This run uses the ASAP7 PDK with modified .lib files. The gates' delay, capacitance and power values were changed, so the results differ from those of the original ASAP7. The other PDK files (.lef, .gds, wire RC) are unchanged.

## src/rtl/demux1x3_tdm.sv

```systemverilog
// 1:3 time-division demultiplexer: slots 0..2 of each frame (slot 0 marked by sof) are
// collected and presented together on dout0..dout2. Optional err_cnt port under DEMUX_ERR_CNT_EN.
module demux1x3_tdm #(
  parameter int WIDTH = 8
) (
  input  logic             clk,
  input  logic             rst_n,
  input  logic [WIDTH-1:0] din,
  input  logic             din_vld,
  input  logic             sof,
  output logic [WIDTH-1:0] dout0,
  output logic [WIDTH-1:0] dout1,
  output logic [WIDTH-1:0] dout2,
  output logic             frame_vld,
  output logic [1:0]       sel,
  output logic             sync_err
`ifdef DEMUX_ERR_CNT_EN
  ,
  output logic [7:0]       err_cnt
`endif
);

  localparam logic [1:0] HUNT = 2'd0;
  localparam logic [1:0] EXP1 = 2'd1;
  localparam logic [1:0] EXP2 = 2'd2;
  localparam logic [1:0] EXP0 = 2'd3;

  logic [1:0]       state;
  logic [WIDTH-1:0] shadow0;
  logic [WIDTH-1:0] shadow1;
  logic             err_event;

  // Framing violation: sof inside a frame, or a non-sof slot where slot 0 was due.
  always_comb begin
    err_event = 1'b0;
    if (din_vld) begin
      unique case (state)
        EXP1, EXP2: err_event = sof;
        EXP0:       err_event = ~sof;
        default:    err_event = 1'b0;
      endcase
    end
  end

  always_comb begin
    sel = 2'd0;
    unique case (state)
      EXP1:    sel = 2'd1;
      EXP2:    sel = 2'd2;
      default: sel = 2'd0;
    endcase
  end

  always_ff @(posedge clk or negedge rst_n) begin
    if (!rst_n) begin
      state     <= HUNT;
      shadow0   <= '0;
      shadow1   <= '0;
      dout0     <= '0;
      dout1     <= '0;
      dout2     <= '0;
      frame_vld <= 1'b0;
      sync_err  <= 1'b0;
    end else begin
      frame_vld <= 1'b0;
      sync_err  <= err_event;
      if (din_vld) begin
        unique case (state)
          HUNT: begin
            if (sof) begin
              shadow0 <= din;
              state   <= EXP1;
            end
          end
          EXP1: begin
            if (sof) begin
              shadow0 <= din;
            end else begin
              shadow1 <= din;
              state   <= EXP2;
            end
          end
          EXP2: begin
            if (sof) begin
              shadow0 <= din;
              state   <= EXP1;
            end else begin
              dout0     <= shadow0;
              dout1     <= shadow1;
              dout2     <= din;
              frame_vld <= 1'b1;
              state     <= EXP0;
            end
          end
          EXP0: begin
            if (sof) begin
              shadow0 <= din;
              state   <= EXP1;
            end else begin
              state <= HUNT;
            end
          end
          default: state <= HUNT;
        endcase
      end
    end
  end

`ifdef DEMUX_ERR_CNT_EN
  always_ff @(posedge clk or negedge rst_n) begin
    if (!rst_n) begin
      err_cnt <= '0;
    end else if (err_event && (err_cnt != 8'hFF)) begin
      err_cnt <= err_cnt + 8'd1;
    end
  end
`endif

endmodule

```

## config.mk

```make
export PLATFORM = asap7
export DESIGN_NAME = demux1x3_tdm
export DESIGN_NICKNAME = d
export VERILOG_FILES = /design/src/rtl/demux1x3_tdm.sv
export SDC_FILE = /design/constraint.sdc
export NUM_CORES = 1
export LEC_CHECK = 0
export BC_NLDM_LIB_FILES = /design/modified/asap7sc7p5t_AO_RVT_FF_nldm_211120.lib /design/modified/asap7sc7p5t_INVBUF_RVT_FF_nldm_220122.lib /design/modified/asap7sc7p5t_OA_RVT_FF_nldm_211120.lib /design/modified/asap7sc7p5t_SIMPLE_RVT_FF_nldm_211120.lib /design/modified/asap7sc7p5t_SEQ_RVT_FF_nldm_220123.lib
export BUFFER_PORTS_ARGS = -buffer_cell BUFx2_ASAP7_75t_R
export CAP_MARGIN = 10
export CORE_ASPECT_RATIO = 0.6
export CORE_MARGIN = 1.5
export CORE_UTILIZATION = 40
export CORNER = BC
export DETAILED_ROUTE_END_ITERATION = 10
export HOLD_SLACK_MARGIN = 6.0
export MAX_ROUTING_LAYER = M5
export PLACE_DENSITY = 0.66
export SYNTH_ARGS = -nofsm -noshare
export SYNTH_HDL_FRONTEND = slang
export SYNTH_SLANG_ARGS = --single-unit
```

## constraint.sdc

```tcl
# times in ps, capacitances in fF
create_clock -name clk -period 109 [get_ports clk]
set_input_delay 16.35 -clock clk [delete_from_list [all_inputs] [get_ports clk]]
set_output_delay 16.35 -clock clk [all_outputs]
set_load 1 [all_outputs]
```

## asap7_excerpts/config.mk

```make
# Excerpt of asap7/config.mk
# The design's config.mk overrides what is set with ?=.
export DONT_USE_CELLS          = *x1p*_ASAP7* *xp*_ASAP7*
export DONT_USE_CELLS          += SDF* ICG*
export PLACE_DENSITY ?= 0.60
export MIN_ROUTING_LAYER       ?= M2
export MIN_CLK_ROUTING_LAYER   ?= M4
export MAX_ROUTING_LAYER       ?= M7
```

## asap7_excerpts/tech.lef

```lef
# Excerpt of asap7/lef/asap7_tech_1x_201209.lef
LAYER M1
  TYPE ROUTING ;
  DIRECTION VERTICAL ;
  PITCH 0.036 ;
  WIDTH 0.018 ;
END M1
LAYER M2
  TYPE ROUTING ;
  DIRECTION HORIZONTAL ;
  WIDTH 0.018 ;
  PITCH 0.045 0.036 ;
END M2
LAYER M3
  TYPE ROUTING ;
  DIRECTION VERTICAL ;
  PITCH 0.036 ;
  WIDTH 0.018 ;
END M3
LAYER M4
  TYPE ROUTING ;
  DIRECTION HORIZONTAL ;
  PITCH 0.048 ;
  WIDTH 0.024 ;
END M4
LAYER M5
  TYPE ROUTING ;
  DIRECTION VERTICAL ;
  PITCH 0.048 ;
  WIDTH 0.024 ;
END M5
LAYER M6
  TYPE ROUTING ;
  DIRECTION HORIZONTAL ;
  PITCH 0.064 ;
  WIDTH 0.032 ;
END M6
LAYER M7
  TYPE ROUTING ;
  DIRECTION VERTICAL ;
  PITCH 0.064 ;
  WIDTH 0.032 ;
  TYPE ROUTING ;
  DIRECTION VERTICAL ;
END M7
# Excerpt of asap7/lef/asap7sc7p5t_28_R_1x_220121a.lef
SITE asap7sc7p5t
  CLASS CORE ;
  SIZE 0.054 BY 0.270 ;
END asap7sc7p5t
```

## asap7_excerpts/setRC.tcl

```tcl
# Excerpt of asap7/setRC.tcl
# kohm/um and fF/um, for estimates until the routed wires are extracted.
set_layer_rc -layer M2 -resistance 4.62311E-02 -capacitance 1.84542E-01
set_layer_rc -layer M3 -resistance 3.63251E-02 -capacitance 1.53955E-01
set_layer_rc -layer M4 -resistance 2.03083E-02 -capacitance 1.89434E-01
set_layer_rc -layer M5 -resistance 1.93005E-02 -capacitance 1.71593E-01
set_layer_rc -layer M6 -resistance 1.18619E-02 -capacitance 1.76146E-01
set_layer_rc -layer M7 -resistance 1.25311E-02 -capacitance 1.47030E-01
set_wire_rc -signal -resistance 3.23151E-02 -capacitance 1.73323E-01
set_wire_rc -clock -resistance 5.13971E-02 -capacitance 1.44549E-01
```

## asap7_excerpts/modified/cells.lib

```liberty
/* modified .lib: these are not the original PDK's values */
/* Excerpt of the modified library that the flow read. Cells: for some kinds of gate, the type with
   the most total area after synthesis of the first run. It also covers part of the worst setup path
   after synthesis of the first run. Delay tables are given for some arcs of that path, cut to the
   rows and columns near its slews and loads. Of an arc's conditions, only those that set its delay
   on the path are kept. The other tables are samples, cut to their first index points. All files
   have the units and conditions of the first. Everything else is left out. */
/* /design/modified/asap7sc7p5t_AO_RVT_FF_nldm_211120.lib (modified) */
library (asap7sc7p5t_AO_RVT_FF_nldm_211120) {
  delay_model : table_lookup;
  capacitive_load_unit (1,ff);
  leakage_power_unit : "1pW";
  time_unit : "1ps";
  voltage_unit : "1V";
  nom_voltage : 0.77;
  lu_table_template (delay_template_7x7_x1) {
    variable_1 : input_net_transition;
    variable_2 : total_output_net_capacitance;
  }
  cell (AO21x1_ASAP7_75t_R) {
    area : 0.08748;
    leakage_power () {
      value : 95.1375;
    }
    pin (Y) {
      direction : output;
      function : "(A1 * A2) + (B)";
      max_capacitance : 46.08;
      timing () {
        related_pin : "B";
        timing_sense : positive_unate;
        timing_type : combinational;
        when : "(!A1 * A2)";
        cell_rise (delay_template_7x7_x1) {
          index_1 ("5, 10");
          index_2 ("0.72, 1.44");
          values ( \
            "8.06754, 9.73261", \
            "9.2288, 10.872" \
          );
        }
      }
    }
    pin (A1) {
      direction : input;
      capacitance : 0.644808;
    }
    pin (A2) {
      direction : input;
      capacitance : 0.65954;
    }
    pin (B) {
      direction : input;
      capacitance : 0.659842;
    }
  }
}
/* /design/modified/asap7sc7p5t_INVBUF_RVT_FF_nldm_220122.lib (modified) */
library (asap7sc7p5t_INVBUF_RVT_FF_nldm_211120) {
  lu_table_template (delay_template_7x7_x1) {
    variable_1 : input_net_transition;
    variable_2 : total_output_net_capacitance;
  }
  cell (BUFx2_ASAP7_75t_R) {
    area : 0.0729;
    leakage_power () {
      value : 119.161;
    }
    pin (Y) {
      direction : output;
      function : "A";
      max_capacitance : 92.16;
      timing () {
        related_pin : "A";
        timing_sense : positive_unate;
        timing_type : combinational;
        cell_rise (delay_template_7x7_x1) {
          index_1 ("20, 40");
          index_2 ("5.76, 11.52, 23.04");
          values ( \
            "14.096, 18.7505, 27.9074", \
            "16.3744, 21.0733, 30.2342" \
          );
        }
      }
    }
    pin (A) {
      direction : input;
      capacitance : 0.69245;
    }
  }
  cell (INVx1_ASAP7_75t_R) {
    area : 0.04374;
    leakage_power () {
      value : 32.6162;
    }
    pin (Y) {
      direction : output;
      function : "!A";
      max_capacitance : 46.08;
    }
    pin (A) {
      direction : input;
      capacitance : 0.916179;
    }
  }
  cell (INVx2_ASAP7_75t_R) {
    area : 0.05832;
    pin (Y) {
      direction : output;
      function : "!A";
      max_capacitance : 92.16;
      timing () {
        related_pin : "A";
        timing_sense : negative_unate;
        timing_type : combinational;
        cell_rise (delay_template_7x7_x1) {
          index_1 ("10, 20, 40, 80");
          index_2 ("2.88, 5.76, 11.52, 23.04");
          values ( \
            "8.10281, 11.7139, 18.9657, 33.3662", \
            "10.6998, 15.047, 22.2955, 36.618", \
            "14.2035, 20.1021, 28.8262, 43.4195", \
            "19.156, 27.0114, 38.8146, 56.4717" \
          );
        }
      }
    }
    pin (A) {
      direction : input;
      capacitance : 1.7694;
    }
  }
}
/* /design/modified/asap7sc7p5t_OA_RVT_FF_nldm_211120.lib (modified) */
library (asap7sc7p5t_OA_RVT_FF_nldm_211120) {
  lu_table_template (delay_template_7x7_x1) {
    variable_1 : input_net_transition;
    variable_2 : total_output_net_capacitance;
  }
  power_lut_template (power_template_7x7_x1) {
    variable_1 : input_transition_time;
    variable_2 : total_output_net_capacitance;
  }
  cell (OA21x2_ASAP7_75t_R) {
    area : 0.10206;
    leakage_power () {
      value : 150.359;
    }
    pin (Y) {
      direction : output;
      function : "(A1 * B) + (A2 * B)";
      max_capacitance : 92.16;
      timing () {
        related_pin : "A1";
        timing_sense : positive_unate;
        timing_type : combinational;
        cell_rise (delay_template_7x7_x1) {
          index_1 ("5, 10, 20");
          index_2 ("1.44, 2.88");
          values ( \
            "8.67905, 10.0833", \
            "9.49003, 10.8946", \
            "11.0449, 12.435" \
          );
        }
      }
      internal_power () {
        related_pin : "B";
        when : "(!A1 * A2)";
        rise_power (power_template_7x7_x1) {
          index_1 ("5, 10");
          index_2 ("1.44, 2.88, 5.76");
          values ( \
            "0.24321, 0.254465, 0.267007", \
            "0.236601, 0.24711, 0.260318" \
          );
        }
      }
    }
    pin (A1) {
      direction : input;
      capacitance : 0.60599;
    }
    pin (A2) {
      direction : input;
      capacitance : 0.63552;
    }
    pin (B) {
      direction : input;
      capacitance : 0.623595;
    }
  }
}
/* /design/modified/asap7sc7p5t_SIMPLE_RVT_FF_nldm_211120.lib (modified) */
library (asap7sc7p5t_SIMPLE_RVT_FF_nldm_250407) {
  lu_table_template (delay_template_7x7) {
    variable_1 : input_net_transition;
    variable_2 : total_output_net_capacitance;
  }
  power_lut_template (power_template_7x7) {
    variable_1 : input_transition_time;
    variable_2 : total_output_net_capacitance;
  }
  cell (AND4x1_ASAP7_75t_R) {
    area : 0.10206;
    pin (Y) {
      direction : output;
      function : "(A * B * C * D)";
      max_capacitance : 46.08;
      timing () {
        related_pin : "B";
        timing_sense : positive_unate;
        timing_type : combinational;
        cell_rise (delay_template_7x7) {
          index_1 ("10, 20, 40");
          index_2 ("0.72, 1.44");
          values ( \
            "21.0356, 23.8927", \
            "22.9846, 25.8355", \
            "26.0559, 28.9889" \
          );
        }
      }
    }
    pin (A) {
      direction : input;
      capacitance : 0.854867;
    }
    pin (B) {
      direction : input;
      capacitance : 0.798017;
    }
    pin (C) {
      direction : input;
      capacitance : 0.795744;
    }
    pin (D) {
      direction : input;
      capacitance : 0.819073;
    }
  }
  cell (AND5x1_ASAP7_75t_R) {
    area : 0.11664;
    cell_leakage_power : 59.7412;
    leakage_power () {
      value : 59.7412;
    }
    pin (Y) {
      direction : output;
      function : "(A * B * C * D * E)";
      max_capacitance : 368.64;
      internal_power () {
        related_pin : "E";
        rise_power (power_template_7x7) {
          index_1 ("5, 10");
          index_2 ("5.76, 11.52");
          values ( \
            "0.698316, 0.701562", \
            "0.687182, 0.688368" \
          );
        }
      }
    }
    pin (A) {
      direction : input;
      capacitance : 0.735515;
    }
    pin (B) {
      direction : input;
      capacitance : 0.677351;
    }
    pin (C) {
      direction : input;
      capacitance : 0.675514;
    }
    pin (D) {
      direction : input;
      capacitance : 0.675095;
    }
    pin (E) {
      direction : input;
      capacitance : 0.728527;
    }
  }
  cell (NAND2x1_ASAP7_75t_R) {
    area : 0.08748;
    cell_leakage_power : 108.804;
    leakage_power () {
      value : 108.804;
    }
    pin (Y) {
      direction : output;
      function : "(!A) + (!B)";
      max_capacitance : 46.08;
      timing () {
        related_pin : "A";
        timing_sense : negative_unate;
        timing_type : combinational;
        cell_rise (delay_template_7x7) {
          index_1 ("5, 10, 20");
          index_2 ("0.72, 1.44, 2.88");
          values ( \
            "5.50601, 6.92761, 9.691", \
            "6.66973, 8.09982, 10.882", \
            "8.72895, 10.4305, 13.3224" \
          );
        }
      }
    }
    pin (A) {
      direction : input;
      capacitance : 1.04661;
    }
    pin (B) {
      direction : input;
      capacitance : 1.04813;
    }
  }
  cell (OR5x1_ASAP7_75t_R) {
    area : 0.11664;
    cell_leakage_power : 89.5427;
    leakage_power () {
      value : 89.5427;
    }
    pin (Y) {
      direction : output;
      function : "(A) + (B) + (C) + (D) + (E)";
      max_capacitance : 46.08;
      timing () {
        related_pin : "A";
        timing_sense : positive_unate;
        timing_type : combinational;
        cell_rise (delay_template_7x7) {
          index_1 ("5, 10, 20");
          index_2 ("0.72, 1.44, 2.88");
          values ( \
            "10.465, 12.3348, 15.7278", \
            "11.7911, 13.6606, 17.0618", \
            "13.9847, 15.8743, 19.289" \
          );
        }
      }
    }
    pin (A) {
      direction : input;
      capacitance : 0.743215;
    }
    pin (B) {
      direction : input;
      capacitance : 0.684446;
    }
    pin (C) {
      direction : input;
      capacitance : 0.681821;
    }
    pin (D) {
      direction : input;
      capacitance : 0.682353;
    }
    pin (E) {
      direction : input;
      capacitance : 0.73576;
    }
  }
  cell (TIEHIx1_ASAP7_75t_R) {
    area : 0.04374;
    cell_leakage_power : 1.7124;
    leakage_power () {
      value : 1.7124;
    }
    pin (H) {
      direction : output;
      function : "1";
    }
  }
}
/* /design/modified/asap7sc7p5t_SEQ_RVT_FF_nldm_220123.lib (modified) */
library (asap7sc7p5t_SEQ_RVT_FF_nldm_220123) {
  lu_table_template (delay_template_7x7) {
    variable_1 : input_net_transition;
    variable_2 : total_output_net_capacitance;
  }
  power_lut_template (passive_power_template_7x1) {
    variable_1 : input_transition_time;
  }
  cell (DFFASRHQNx1_ASAP7_75t_R) {
    area : 0.37908;
    leakage_power () {
      value : 329.861;
    }
    pin (QN) {
      direction : output;
      function : "IQN";
      max_capacitance : 46.08;
      timing () {
        related_pin : "CLK";
        timing_sense : non_unate;
        timing_type : rising_edge;
        cell_fall (delay_template_7x7) {
          index_1 ("5, 10, 20");
          index_2 ("2.88, 5.76");
          values ( \
            "40.2107, 48.4953", \
            "41.5333, 49.8154", \
            "43.9452, 52.2278" \
          );
        }
      }
    }
    pin (CLK) {
      direction : input;
      capacitance : 0.523278;
      internal_power () {
        when : "(!D * !RESETN * !SETN * !QN)";
        rise_power (passive_power_template_7x1) {
          index_1 ("5, 10");
          values ( \
            "0.32781, 0.323067" \
          );
        }
      }
    }
    pin (D) {
      direction : input;
      capacitance : 0.648366;
    }
    pin (RESETN) {
      direction : input;
      capacitance : 0.835025;
    }
    pin (SETN) {
      direction : input;
      capacitance : 1.21104;
    }
    ff (IQN,IQNN) {
      clear : "!SETN";
      clocked_on : "CLK";
      next_state : "!D";
      preset : "!RESETN";
    }
  }
}
```

(results with the modified .lib)
Use of the excerpt's cells after synthesis of the first run:

Instances and area
* DFFASRHQNx1: number 44, area 16.680 um^2
* AND5x1: number 23, area 2.683 um^2
* OA21x2: number 17, area 1.735 um^2
* INVx1: number 35, area 1.531 um^2
* AO21x1: number 17, area 1.487 um^2
* OR5x1: number 9, area 1.050 um^2
* BUFx2: number 13, area 0.948 um^2
* NAND2x1: number 10, area 0.875 um^2
* INVx2: number 2, area 0.117 um^2
* AND4x1: number 1, area 0.102 um^2
* TIEHIx1: number 1, area 0.044 um^2
* other types (9): number 21, area 2.260 um^2
* all cells: number 193, area 29.510 um^2

Slew, load and delay along the worst setup path after synthesis of the first run:

OpenSTA, ideal clock, no wires.

* kind: reg2reg
* launch clock arrival: 0.0 ps

Arcs
* DFFASRHQNx1: pins CLK->QN, edges rise->fall, input transition 0.0 ps, output load 4.71 fF, cell delay 44.1 ps, output arrival 44.1 ps
* INVx2: pins A->Y, edges fall->rise, input transition 30.5 ps, output load 6.90 fF, cell delay 19.3 ps, output arrival 63.4 ps
* BUFx2: pins A->Y, edges rise->rise, input transition 25.4 ps, output load 6.75 fF, cell delay 15.5 ps, output arrival 79.0 ps
* AND4x1: pins B->Y, edges rise->rise, input transition 13.9 ps, output load 0.65 fF, cell delay 21.5 ps, output arrival 100.5 ps
* AO21x1: pins B->Y, edges rise->rise, input transition 9.9 ps, output load 0.65 fF, cell delay 9.0 ps, output arrival 109.5 ps

* data arrival time: 109.5 ps
* data required time: 96.5 ps
* path slack: -13.1 ps

(results with the modified .lib)
==> qor.csv, run 1 <==
stage,metric,value,unit
place,pre_cts_slack,-7.35,ps
floorplan,dieArea,136,µm²
logic_synthesis,synth_top_area_share,0.565,
clocking,root_buffer,BUFx4,
logic_synthesis,syn_inst,193,
clocking,clk_latency,26,ps
power,fin_total_pwr,2.24,mW
worst_setup_path,start_kind,flop,
sta,worst_clock_skew,1.78,ps
worst_setup_path,worstSetupPathType,reg2out,
worst_setup_path,required,93,ps
power,max-vdd-ir-drop,20.7,mV
route,firstDrtPassIters,2,
floorplan,chipHeight,9.65,µm
clocking,clk_pin_slew_worst_paths,12,ps
finish,post-route-util,0.593,
global_route,grt_pass1_wl,1080,µm
place,portBuffers,39,
global_route,grt_pass1_vias,2093,
route,ant_nets,0,
clocking,cts.sinks,44,
power,leakage,29.5,nW
sta,tightestPinTransition,53.9,ps
global_route,grt_max_degree,29,
place,gp_congestion,0.561,
floorplan,rows,24,
worst_setup_path,crit_path_end_kind,output pin,
sta,rsz0062_at_grt,true,
clocking,cts_tree,done,
sta,slew_headroom,0.832,
clocking,cts_made_buffers,5,
sta,worst_hold_slack,10.9,ps
logic_synthesis,synthDistinctLibCells,20,
logic_synthesis,yosys_warnings,1,
sta,finalSetupTns,-409,ps
route,first_iter_violations,53,
run_status,status,"complete, but fails checks",
route,detail_route.wl_per_cell,1.92,µm
worst_setup_path,worstPathArrival,113,ps
logic_synthesis,syn-cell-area,29.5,µm²
sta,post-route-min-period,129,ps
finish,nFillCells,389,
floorplan,initial_core_util,0.411,
finish,area_growth,44.3,%
route,vias_per_cell,6.38,
hold_path,hp-class,in2async,
logic_synthesis,synth-seq-area-share,0.565,
route,wl,706,µm
power,p_per_area,52700,nW/µm²
worst_setup_path,r2r_cells,6,
route,num_vias,2346,
place,dp_hpwl,465,µm
floorplan,num_io_pins,40,
global_route,overflow,0,
logic_synthesis,avgSynthCellArea,0.153,µm²
logic_synthesis,synth_area_leader_cell,DFFASRHQNx1,
finish,drive_gt1_frac,0.425,
global_route,grt_usage,0.0820,
finish,antennaDiodeCount,0,
logic_synthesis,ys_ff_latch,44,
sta,fin_ws,-20.4,ps
floorplan,core,71.7,µm²
route,drc,0,
sta,clock.fmax,7730,MHz
floorplan,die-width,14.1,µm
run,drv_cap,0,
run_status,violations,negative setup slack,
finish,final_nets,331,
clocking,clock_path_buffers,2,
sta,hold_viol,0,
clocking,h-tree-depth,2,
worst_setup_path,critPathMaxFanout,20,
sta,setup_viol,36,
sta,slew_violations,0,
logic_synthesis,synth_area_leaders,"DFFASRHQNx1 (57%), AND5x1 (9.1%), OA21x2 (5.9%), INVx1 (5.2%), AO21x1 (5.0%)",
sta,fin_crit_sh,1.19,
-- sequential cells by signal, summed over array words and instances, names as in the netlist --
register	flops
shadow1	8
dout0	8
sync_err	1
dout1	8
state	2
shadow0	8
dout2	8
frame_vld	1
-- cell type report --
cell class	count	area (µm²)	share of cell area
Tie cell	44	1.92	0.0452
Timing Repair inverter	1	0.0875	0.00205
Tap cell	48	1.40	0.0329
Clock inverter	1	0.0583	0.00137
Sequential cell	44	16.7	0.392
Clock buffer	7	0.860	0.0202
Multi-Input combinational cell	93	11.4	0.268
Inverter	39	1.84	0.0432
Timing Repair Buffer	91	8.30	0.195
-- worst paths after layout --
path,slack (ps),to,from
min in group clk,11,shadow0[0]$_DFFE_PN0P_,din[0]
worst max-delay path,-20,sel[1],state[0]$_DFFE_PN0P_
worst min-delay path,11,dout0[2]$_DFFE_PN0P_,rst_n
worst min register to register,34,dout0[3]$_DFFE_PN0P_,dout0[3]$_DFFE_PN0P_
worst max register to register,-16,dout0[5]$_DFFE_PN0P_,state[0]$_DFFE_PN0P_
max in group asynchronous,72,shadow1[6]$_DFFE_PN0P_,rst_n
-- metrics by stage --
stage | area [µm²] | instances
floorplan | 31.7 | 236
global route | 42.6 | 368
detailed placement | 36.7 | 327
finish | 42.6 | 368
CTS | 41.0 | 368
global placement | 36.7 | 327
-- kinds of logic after synthesis --
group	Yosys count	synth area share
AO/OA/AOI/OAI	46	0.157
buffers and inverters	55	0.104
other	1	0.00148
AND/OR/NAND/NOR	47	0.173
flip-flops	44	0.565
-- metal layers --
layer	share of wire	vias to the layer above	wire [µm]	global-route usage
M1	-	882	-	-
M2	0.45	1302	321	0.173
M3	0.42	142	294	0.101
M4	0.10	20	72	0.0216
M5	0.027	0	19	0.0145
M6	0	0	0	-
M7	0	-	0	-
-- report_power, final --
group	switching (mW)	internal [mW]	total, mW
Clock	0.210	0.221	0.431
Sequential	0.102	0.825	0.926
Combinational	0.392	0.495	0.887
-- synthesized netlist by cell type, drive strengths merged --
library cell and count:
OA211 2, INV 39, DFFASRHQN 44, BUF 16, AOI21 9, AO32 1
NAND2 10, AND5 23, OR5 9, AND4 1, OA21 17, AND2 2
AO21 17, OR4 2, TIEHI 1
-- critical path, stage by stage (launching register included) --
cell	delay [ps]
DFFASRHQNx1	39
BUFx5	16
AND2x4	19
BUFx3	7
-- cells in the final DEF, fill, tap and decap left out, drive strengths merged --
cell type  count
AO32           1
AND5          23
OA211          2
TIEHI         44
OR4            2
DFFASRHQN     44
BUF           98
AND2           2
AO21          17
AOI21          9
OA21          17
OR5            9
NAND2         10
AND4           1
INV           41
-- timing repair --
| action | 4_1_cts | 5_1_grt |
|---|---|---|
| gates resized for setup | 25 | 16 |
| gates cloned | 2 | 1 |
| setup endpoints to repair | 33 | 36 |
| endpoints found under the hold margin | 33 | 0 |
| hold buffers | 20 | 0 |
| pin swaps | 1 | 3 |
| setup buffers | 11 | 3 |
Power figures use the tool's default switching activity.
==> inputs of run 2 (changes only) <==
--- a/config.mk
+++ b/config.mk
@@ -14,7 +14,6 @@
 export CORNER = BC
 export DETAILED_ROUTE_END_ITERATION = 10
 export HOLD_SLACK_MARGIN = 6.0
-export MAX_ROUTING_LAYER = M5
 export PLACE_DENSITY = 0.66
 export SYNTH_ARGS = -nofsm -noshare
 export SYNTH_HDL_FRONTEND = slang
(results with the modified .lib)
==> qor.csv, run 2 (synthesis results as in run 1) <==
stage,metric,value,unit,change
run_status,status,"complete, but fails checks",,
run_status,violations,negative setup slack,,
sta,fin_ws,-17.3,ps,+3.10 ps
place,gp_congestion,0.507,,-9.7%
sta,slew_violations,0,,unchanged
finish,area_growth,44.1,%,
sta,fin_crit_sh,1.16,,-0.0284
floorplan,rows,24,,unchanged
route,firstDrtPassIters,2,,unchanged
worst_setup_path,crit_path_end_kind,output pin,,
sta,worst_clock_skew,1.72,ps,-0.0612 ps
power,p_per_area,51600,nW/µm²,-2.1%
worst_setup_path,r2r-start,state[0]$_DFFE_PN0P_,,
floorplan,chipHeight,9.65,µm,unchanged
clocking,cts.sinks,44,,unchanged
floorplan,core,71.7,µm²,unchanged
clocking,root_buffer,BUFx4,,
worst_setup_path,critPathMaxFanout,2,,-90%
power,switching_share,0.317,,+0.00377
power,p_clk_frac,0.171,,-0.021
run,drv_cap,0,,unchanged
global_route,grt_pass1_wl,1130,µm,+5.4%
finish,drive_gt1_frac,0.425,,unchanged
sta,setup_viol,36,,unchanged
clocking,clk_latency,26,ps,about the same
global_route,overflow,0,,unchanged
clocking,clk_pin_slew_worst_paths,13,ps,about the same
worst_setup_path,r2r_setup_slack,-16,ps,about the same
sta,tightestPinTransition,55.8,ps,+1.89 ps
clocking,cts_tree,done,,
floorplan,initial_core_util,0.411,,unchanged
clocking,clock_path_buffers,2,,unchanged
finish,final_cell_mix,"BUFx2 (58), DFFASRHQNx1 (44), TIEHIx1 (44), INVx1 (35)",,
sta,worst_hold_slack,11.4,ps,+0.478 ps
clocking,cts_made_buffers,5,,unchanged
route,drc,0,,unchanged
power,leakage,29.5,nW,+0.10%
hold_path,hp-class,in2reg,,
worst_setup_path,worstSetupPathType,reg2out,,
sta,post-route-min-period,126,ps,-3.10 ps
finish,post-route-util,0.593,,-0.000813
global_route,grt_pass1_vias,2220,,+6.1%
finish,antennaDiodeCount,0,,unchanged
route,num_vias,2403,,+2.4%
worst_setup_path,crit_end,sel[1],,
worst_setup_path,worstPathArrival,110,ps,-3 ps
worst_setup_path,start_kind,flop,,
route,vias_per_cell,6.53,,+2.4%
global_route,grt_max_degree,29,,unchanged
floorplan,num_io_pins,40,,unchanged
worst_setup_path,required,93,ps,about the same
sta,hold_viol,0,,unchanged
floorplan,die-width,14.1,µm,unchanged
power,intPower,1.50,mW,-2.7%
route,wl,709,µm,+0.42%
worst_setup_path,r2r_cells,6,,unchanged
sta,rsz0062_at_grt,true,,
worst_setup_path,r2r_end,dout0[7]$_DFFE_PN0P_,,
finish,register_area,16.7,µm²,unchanged
power,pwr-share-comb,0.407,,+0.012
global_route,grt_usage,0.0668,,-0.0152
route,detail_route.wl_per_cell,1.93,µm,+0.42%
worst_setup_path,cp_slowest_cell,DFFASRHQNx1,,
worst_setup_path,max_stage_delay,34,ps,-5 ps
place,dp_hpwl,467,µm,+0.47%
sta,slew_headroom,0.826,,-0.00592
floorplan,dieArea,136,µm²,unchanged
place,portBuffers,39,,unchanged
finish,final_nets,332,,+0.30%
sta,clock.fmax,7920,MHz,+2.5%
route,first_iter_violations,54,,+1.9%
finish,multi_input_area,11.4,µm²,unchanged
power,p_sw,0.697,mW,-1.0%
finish,nFillCells,381,,-2.1%
clocking,h-tree-depth,2,,unchanged
power,seqPwrFrac,0.422,,+0.009
worst_setup_path,cp-startpoint,state[1]$_DFFE_PN0P_,,
route,ant_nets,0,,unchanged
finish,final_common_cell,BUFx2,,
worst_setup_path,path_cells,"BUFx3, INVx3, BUFx6f, BUFx6f, AND2x4, BUFx3",,
power,max-vdd-ir-drop,17.8,mV,-14%
run 2: worst min path at each step:
stage / from / end / cells after the start
detailed placement: rst_n / dout0[7]$_DFFE_PN0P_ / 1
floorplan: rst_n / dout0[0]$_DFFE_PN0P_ / 0
CTS: din[7] / shadow0[7]$_DFFE_PN0P_ / 4
global route: rst_n / dout2[6]$_DFFE_PN0P_ / 5
global placement: rst_n / dout0[7]$_DFFE_PN0P_ / 1
finish: din[6] / shadow0[6]$_DFFE_PN0P_ / 4
run 2: worst max-delay path, delay by kind of cell (launching register included):
family / cells / cell delay (ps)
buf+inv: 5 / 37
flops: 1 / 34
simple gates: 1 / 12
run 2: layer usage:
metal / wire length (µm) / global-route usage / up-vias
M7: 0 / 0 / -
M6: 0 / 0 / 0
M5: 17 / 0.0158 / 0
M4: 75 / 0.0228 / 23
M3: 301 / 0.114 / 159
M2: 314 / 0.174 / 1338
M1: - / - / 883
run 2: repair_timing:
item / CTS / global route
setup endpoints to repair: 34 / 36
gates resized for setup: 36 / 6
endpoints found under the hold margin: 33 / 0
setup buffers: 12 / 3
cloned: 3 / 0
hold buffers: 20 / 0
pin swaps: 4 / 2
run 2: final cells by class:
class                           instances  area share
Timing Repair Buffer                   92       0.199
Tie cell                               44      0.0453
Sequential cell                        44       0.392
Multi-Input combinational cell         93       0.269
Inverter                               39      0.0432
Clock buffer                            7      0.0171
Timing Repair inverter                  1     0.00171
Tap cell                               48      0.0329
run 2: stage by stage:
stage / setup slack (ps) / instances / power (mW) / instance area (µm²) / TNS [ps]
2_1_floorplan: -10.2 / 236 / 1.42 / 31.7 / -267
3_3_place_gp: -4.44 / 327 / 1.72 / 36.7 / -78.9
3_5_place_dp: -6.56 / 327 / 1.72 / 36.7 / -124
4_1_cts: -17.3 / 368 / 2.21 / 42.5 / -418
5_1_grt: -21.0 / 368 / 2.28 / 42.5 / -552
6_report: -17.3 / 368 / 2.20 / 42.5 / -471
run 2: power by group through the flow:
| stage | Sequential, mW | Combinational (mW) | Clock [mW] |
|---|---|---|---|
| after floorplan | 0.934 | 0.490 | 0 |
| after global placement | 0.937 | 0.778 | 0 |
| after detailed placement | 0.940 | 0.782 | 0 |
| after CTS | 0.929 | 0.901 | 0.377 |
| after global routing | 0.938 | 0.940 | 0.398 |
| final | 0.927 | 0.893 | 0.376 |
==> inputs of run 3 (changes only) <==
--- a/config.mk
+++ b/config.mk
@@ -5,6 +5,7 @@
 export SDC_FILE = /design/constraint.sdc
 export NUM_CORES = 1
 export LEC_CHECK = 0
+export ABC_AREA = 1
 export BC_NLDM_LIB_FILES = /design/modified/asap7sc7p5t_AO_RVT_FF_nldm_211120.lib /design/modified/asap7sc7p5t_INVBUF_RVT_FF_nldm_220122.lib /design/modified/asap7sc7p5t_OA_RVT_FF_nldm_211120.lib /design/modified/asap7sc7p5t_SIMPLE_RVT_FF_nldm_211120.lib /design/modified/asap7sc7p5t_SEQ_RVT_FF_nldm_220123.lib
 export BUFFER_PORTS_ARGS = -buffer_cell BUFx2_ASAP7_75t_R
 export CAP_MARGIN = 10
@@ -14,7 +15,6 @@
 export CORNER = BC
 export DETAILED_ROUTE_END_ITERATION = 10
 export HOLD_SLACK_MARGIN = 6.0
-export PLACE_DENSITY = 0.66
 export SYNTH_ARGS = -nofsm -noshare
 export SYNTH_HDL_FRONTEND = slang
 export SYNTH_SLANG_ARGS = --single-unit
(results with the modified .lib)
==> qor.csv, run 3 <==
stage,metric,value,unit,change
logic_synthesis,ys_ff_latch,44,,unchanged
logic_synthesis,synth_compound_gate_area_share,0.287,,+0.131
logic_synthesis,synth_xor_area_frac,0,,unchanged
sta,slew_headroom,0.861,,+0.0356
worst_setup_path,cp_slowest_cell,DFFASRHQNx1,,
power,intPower,1.38,mW,-8.2%
finish,nFillCells,405,,+6.3%
route,detail_route.wl_per_cell,1.56,µm,-19%
floorplan,chipHeight,9.77,µm,+1.2%
finish,final_cell_mix,"OAI21x1 (67), BUFx2 (63), INVx1 (45), DFFASRHQNx1 (44), TIEHIx1 (44)",,
sta,worst_hold_slack,6.73,ps,-4.69 ps
logic_synthesis,synth_top_area_share,0.546,,-0.0189
logic_synthesis,syn_inst,197,,+2.1%
worst_setup_path,worstPathArrival,93,ps,-17 ps
global_route,grt_pass1_wl,983,µm,-13%
floorplan,die-width,14.3,µm,+1.3%
logic_synthesis,synth_flop_cell,DFFASRHQNx1,,
logic_synthesis,synth_area_leader_cell,DFFASRHQNx1,,
power,p_clk_frac,0.185,,+0.014
worst_setup_path,crit_path_end_kind,output pin,,
clocking,cts_made_buffers,5,,unchanged
global_route,grt_max_degree,27,,-6.9%
place,placed_area,37.3,µm²,+1.7%
route,firstDrtPassIters,2,,unchanged
clocking,clock_path_buffers,2,,unchanged
place,pre_cts_slack,7.51,ps,+14.1 ps
worst_setup_path,r2r-start,state[1]$_DFFE_PN0P_,,
logic_synthesis,synth_comb_area_leader,compound AO/OA/AOI/OAI gates,,
worst_setup_path,path_cells,"BUFx6f, INVx5, NOR2x2, BUFx3",,
power,pwr-share-comb,0.412,,+0.005
sta,setup_viol,1,,-97%
global_route,grt_pass1_vias,1987,,-10%
logic_synthesis,yosysMostFrequentCell,OAI21x1,,
worst_setup_path,worstSetupPathType,reg2out,,
floorplan,core,72.8,µm²,+1.5%
power,p_per_area,52000,nW/µm²,+0.66%
finish,final_nets,337,,+1.5%
sta,fin_crit_sh,1.01,,-0.153
power,leakage,26.1,nW,-12%
global_route,grt_usage,0.0539,,-0.0129
hold_path,holdPathStages,4,,unchanged
finish,register_area,16.7,µm²,unchanged
finish,design_area,41.0,µm²,-3.6%
clocking,root_buffer,BUFx4,,
clocking,clk_pin_slew_worst_paths,12,ps,about the same
route,ant_nets,0,,unchanged
sta,tightestPinTransition,44.4,ps,-11.4 ps
sta,post-route-min-period,110,ps,-16.7 ps
finish,antennaDiodeCount,0,,unchanged
worst_setup_path,start_kind,flop,,
sta,hold_viol,0,,unchanged
finish,area_growth,34.3,%,
worst_setup_path,r2r_end,dout1[4]$_DFFE_PN0P_,,
run_status,status,"complete, but fails checks",,
logic_synthesis,synth-seq-area-share,0.546,,-0.0189
place,gp_congestion,0.498,,-1.7%
route,drc,0,,unchanged
logic_synthesis,synth_common_cells,"OAI21x1 (67), INVx1 (45), DFFASRHQNx1 (44)",,
logic_synthesis,synth_area_leaders,"DFFASRHQNx1 (55%), OAI21x1 (26%), INVx1 (6.4%), NAND2x1 (3.4%), OA21x2 (2.7%)",,
global_route,overflow,0,,unchanged
clocking,clk_latency,26,ps,about the same
clocking,cts_tree,done,,
power,switching_share,0.354,,+0.0371
clocking,h-tree-depth,2,,unchanged
worst_setup_path,r2r_setup_slack,4,ps,+20 ps
worst_setup_path,max_stage_delay,37,ps,+4 ps
floorplan,initial_core_util,0.419,,+0.00810
power,p_sw,0.756,mW,+8.4%
place,portBuffers,39,,unchanged
sta,rsz0062_at_grt,true,,
floorplan,dieArea,139,µm²,+2.5%
run_status,violations,negative setup slack,,
worst_setup_path,critPathMaxFanout,4,,+2
hold_path,min_to,dout2[6]$_DFFE_PN0P_,,
power,max-vdd-ir-drop,22.3,mV,+25%
logic_synthesis,yosys_warnings,1,,unchanged
route,vias_per_cell,5.58,,-15%
run,drv_cap,0,,unchanged
hold_path,hp-start,din[6],,
sta,slew_violations,0,,unchanged
finish,final_common_cell,OAI21x1,,
place,dp_hpwl,438,µm,-6.3%
logic_synthesis,async_reset_ff_frac,1.00,,unchanged
finish,drive_gt1_frac,0.344,,-0.0814
floorplan,num_io_pins,40,,unchanged
floorplan,rows,24,,unchanged
logic_synthesis,synth_adder_area_share,0,,unchanged
sta,fin_ws,-0.624,ps,+16.7 ps
power,seqPwrFrac,0.404,,-0.018
logic_synthesis,syn-cell-area,30.5,µm²,+3.5%
worst_setup_path,required,93,ps,about the same
sta,worst_clock_skew,1.89,ps,+0.176 ps
sta,clock.fmax,9120,MHz,+15%
sta,finalSetupTns,-0.624,ps,+470 ps
route,wl,583,µm,-18%
logic_synthesis,synthDistinctLibCells,13,,-35%
logic_synthesis,avgSynthCellArea,0.155,µm²,+1.4%
route,first_iter_violations,20,,-63%
logic_synthesis,synthSimpleGateAreaFrac,0.0669,,-0.106
hold_path,hp-class,in2reg,,
route,num_vias,2087,,-13%
power,fin_total_pwr,2.13,mW,-2.9%
finish,multi_input_area,10.9,µm²,-4.8%
worst_setup_path,r2r_cells,7,,+1
clocking,cts.sinks,44,,unchanged
[run 3: cell type report]
type                            count  area share
Tap cell                           48      0.0341
Multi-Input combinational cell     96       0.265
Timing Repair Buffer               87       0.174
Clock buffer                        8      0.0203
Tie cell                           44      0.0469
Sequential cell                    44       0.407
Inverter                           47      0.0526
[run 3: power by group through the flow]
stage	clock [mW]	sequential [mW]	combinational, mW
3_5_place_dp	0	0.874	0.835
3_3_place_gp	0	0.873	0.832
2_1_floorplan	0	0.867	0.570
4_1_cts	0.400	0.861	0.886
6_report	0.394	0.860	0.877
5_1_grt	0.417	0.869	0.932
[run 3: metrics by stage]
stage	cells	utilization
2_1_floorplan	240	-
3_3_place_gp	331	0.512
3_5_place_dp	331	0.512
4_1_cts	369	0.557
5_1_grt	374	0.563
6_report	374	0.563
[run 3: how the worst max path moves through the flow]
stage,from,endpoint,slack (ps)
floorplan,state[0]$_DFFE_PN0P_,dout0[0]$_DFFE_PN0P_,-1
finish,state[1]$_DFFE_PN0P_,sel[0],-0.6
CTS,state[1]$_DFFE_PN0P_,sel[0],0.5
detailed placement,state[0]$_DFFE_PN0P_,dout1[6]$_DFFE_PN0P_,8
global placement,state[0]$_DFFE_PN0P_,dout1[6]$_DFFE_PN0P_,10
global route,state[1]$_DFFE_PN0P_,sel[0],-3
[run 3: kinds of logic (layout without fill, tap and decap cells)]
kind of cell           Yosys count  in the layout
AOI/OAI and AO/OA               76             76
buffers and inverters           56            142
and+or+nand+nor                 20             20
other                            1             44
DFF                             44             44
[run 3: worst max-delay path: cells and delay by family (launching register included)]
| kind | cells | cell delay [ps] |
|---|---|---|
| flip-flops | 1 | 37 |
| buffers and inverters | 3 | 24 |
| AND/OR/NAND/NOR | 1 | 4 |
[run 3: metal layers]
metal	wire, µm	vias up	track usage
M6	0	0	0
M5	20	0	0.0162
M1	-	822	-
M2	244	1136	0.131
M4	54	25	0.0218
M7	0	-	0
M3	263	104	0.0952
[run 3: repair_timing]
action,CTS,global route
setup buffers,7,5
cloned,0,0
pin swaps,0,1
hold buffers,24,0
setup endpoints to repair,2,13
resized for setup,6,2
endpoints found under the hold margin,45,0
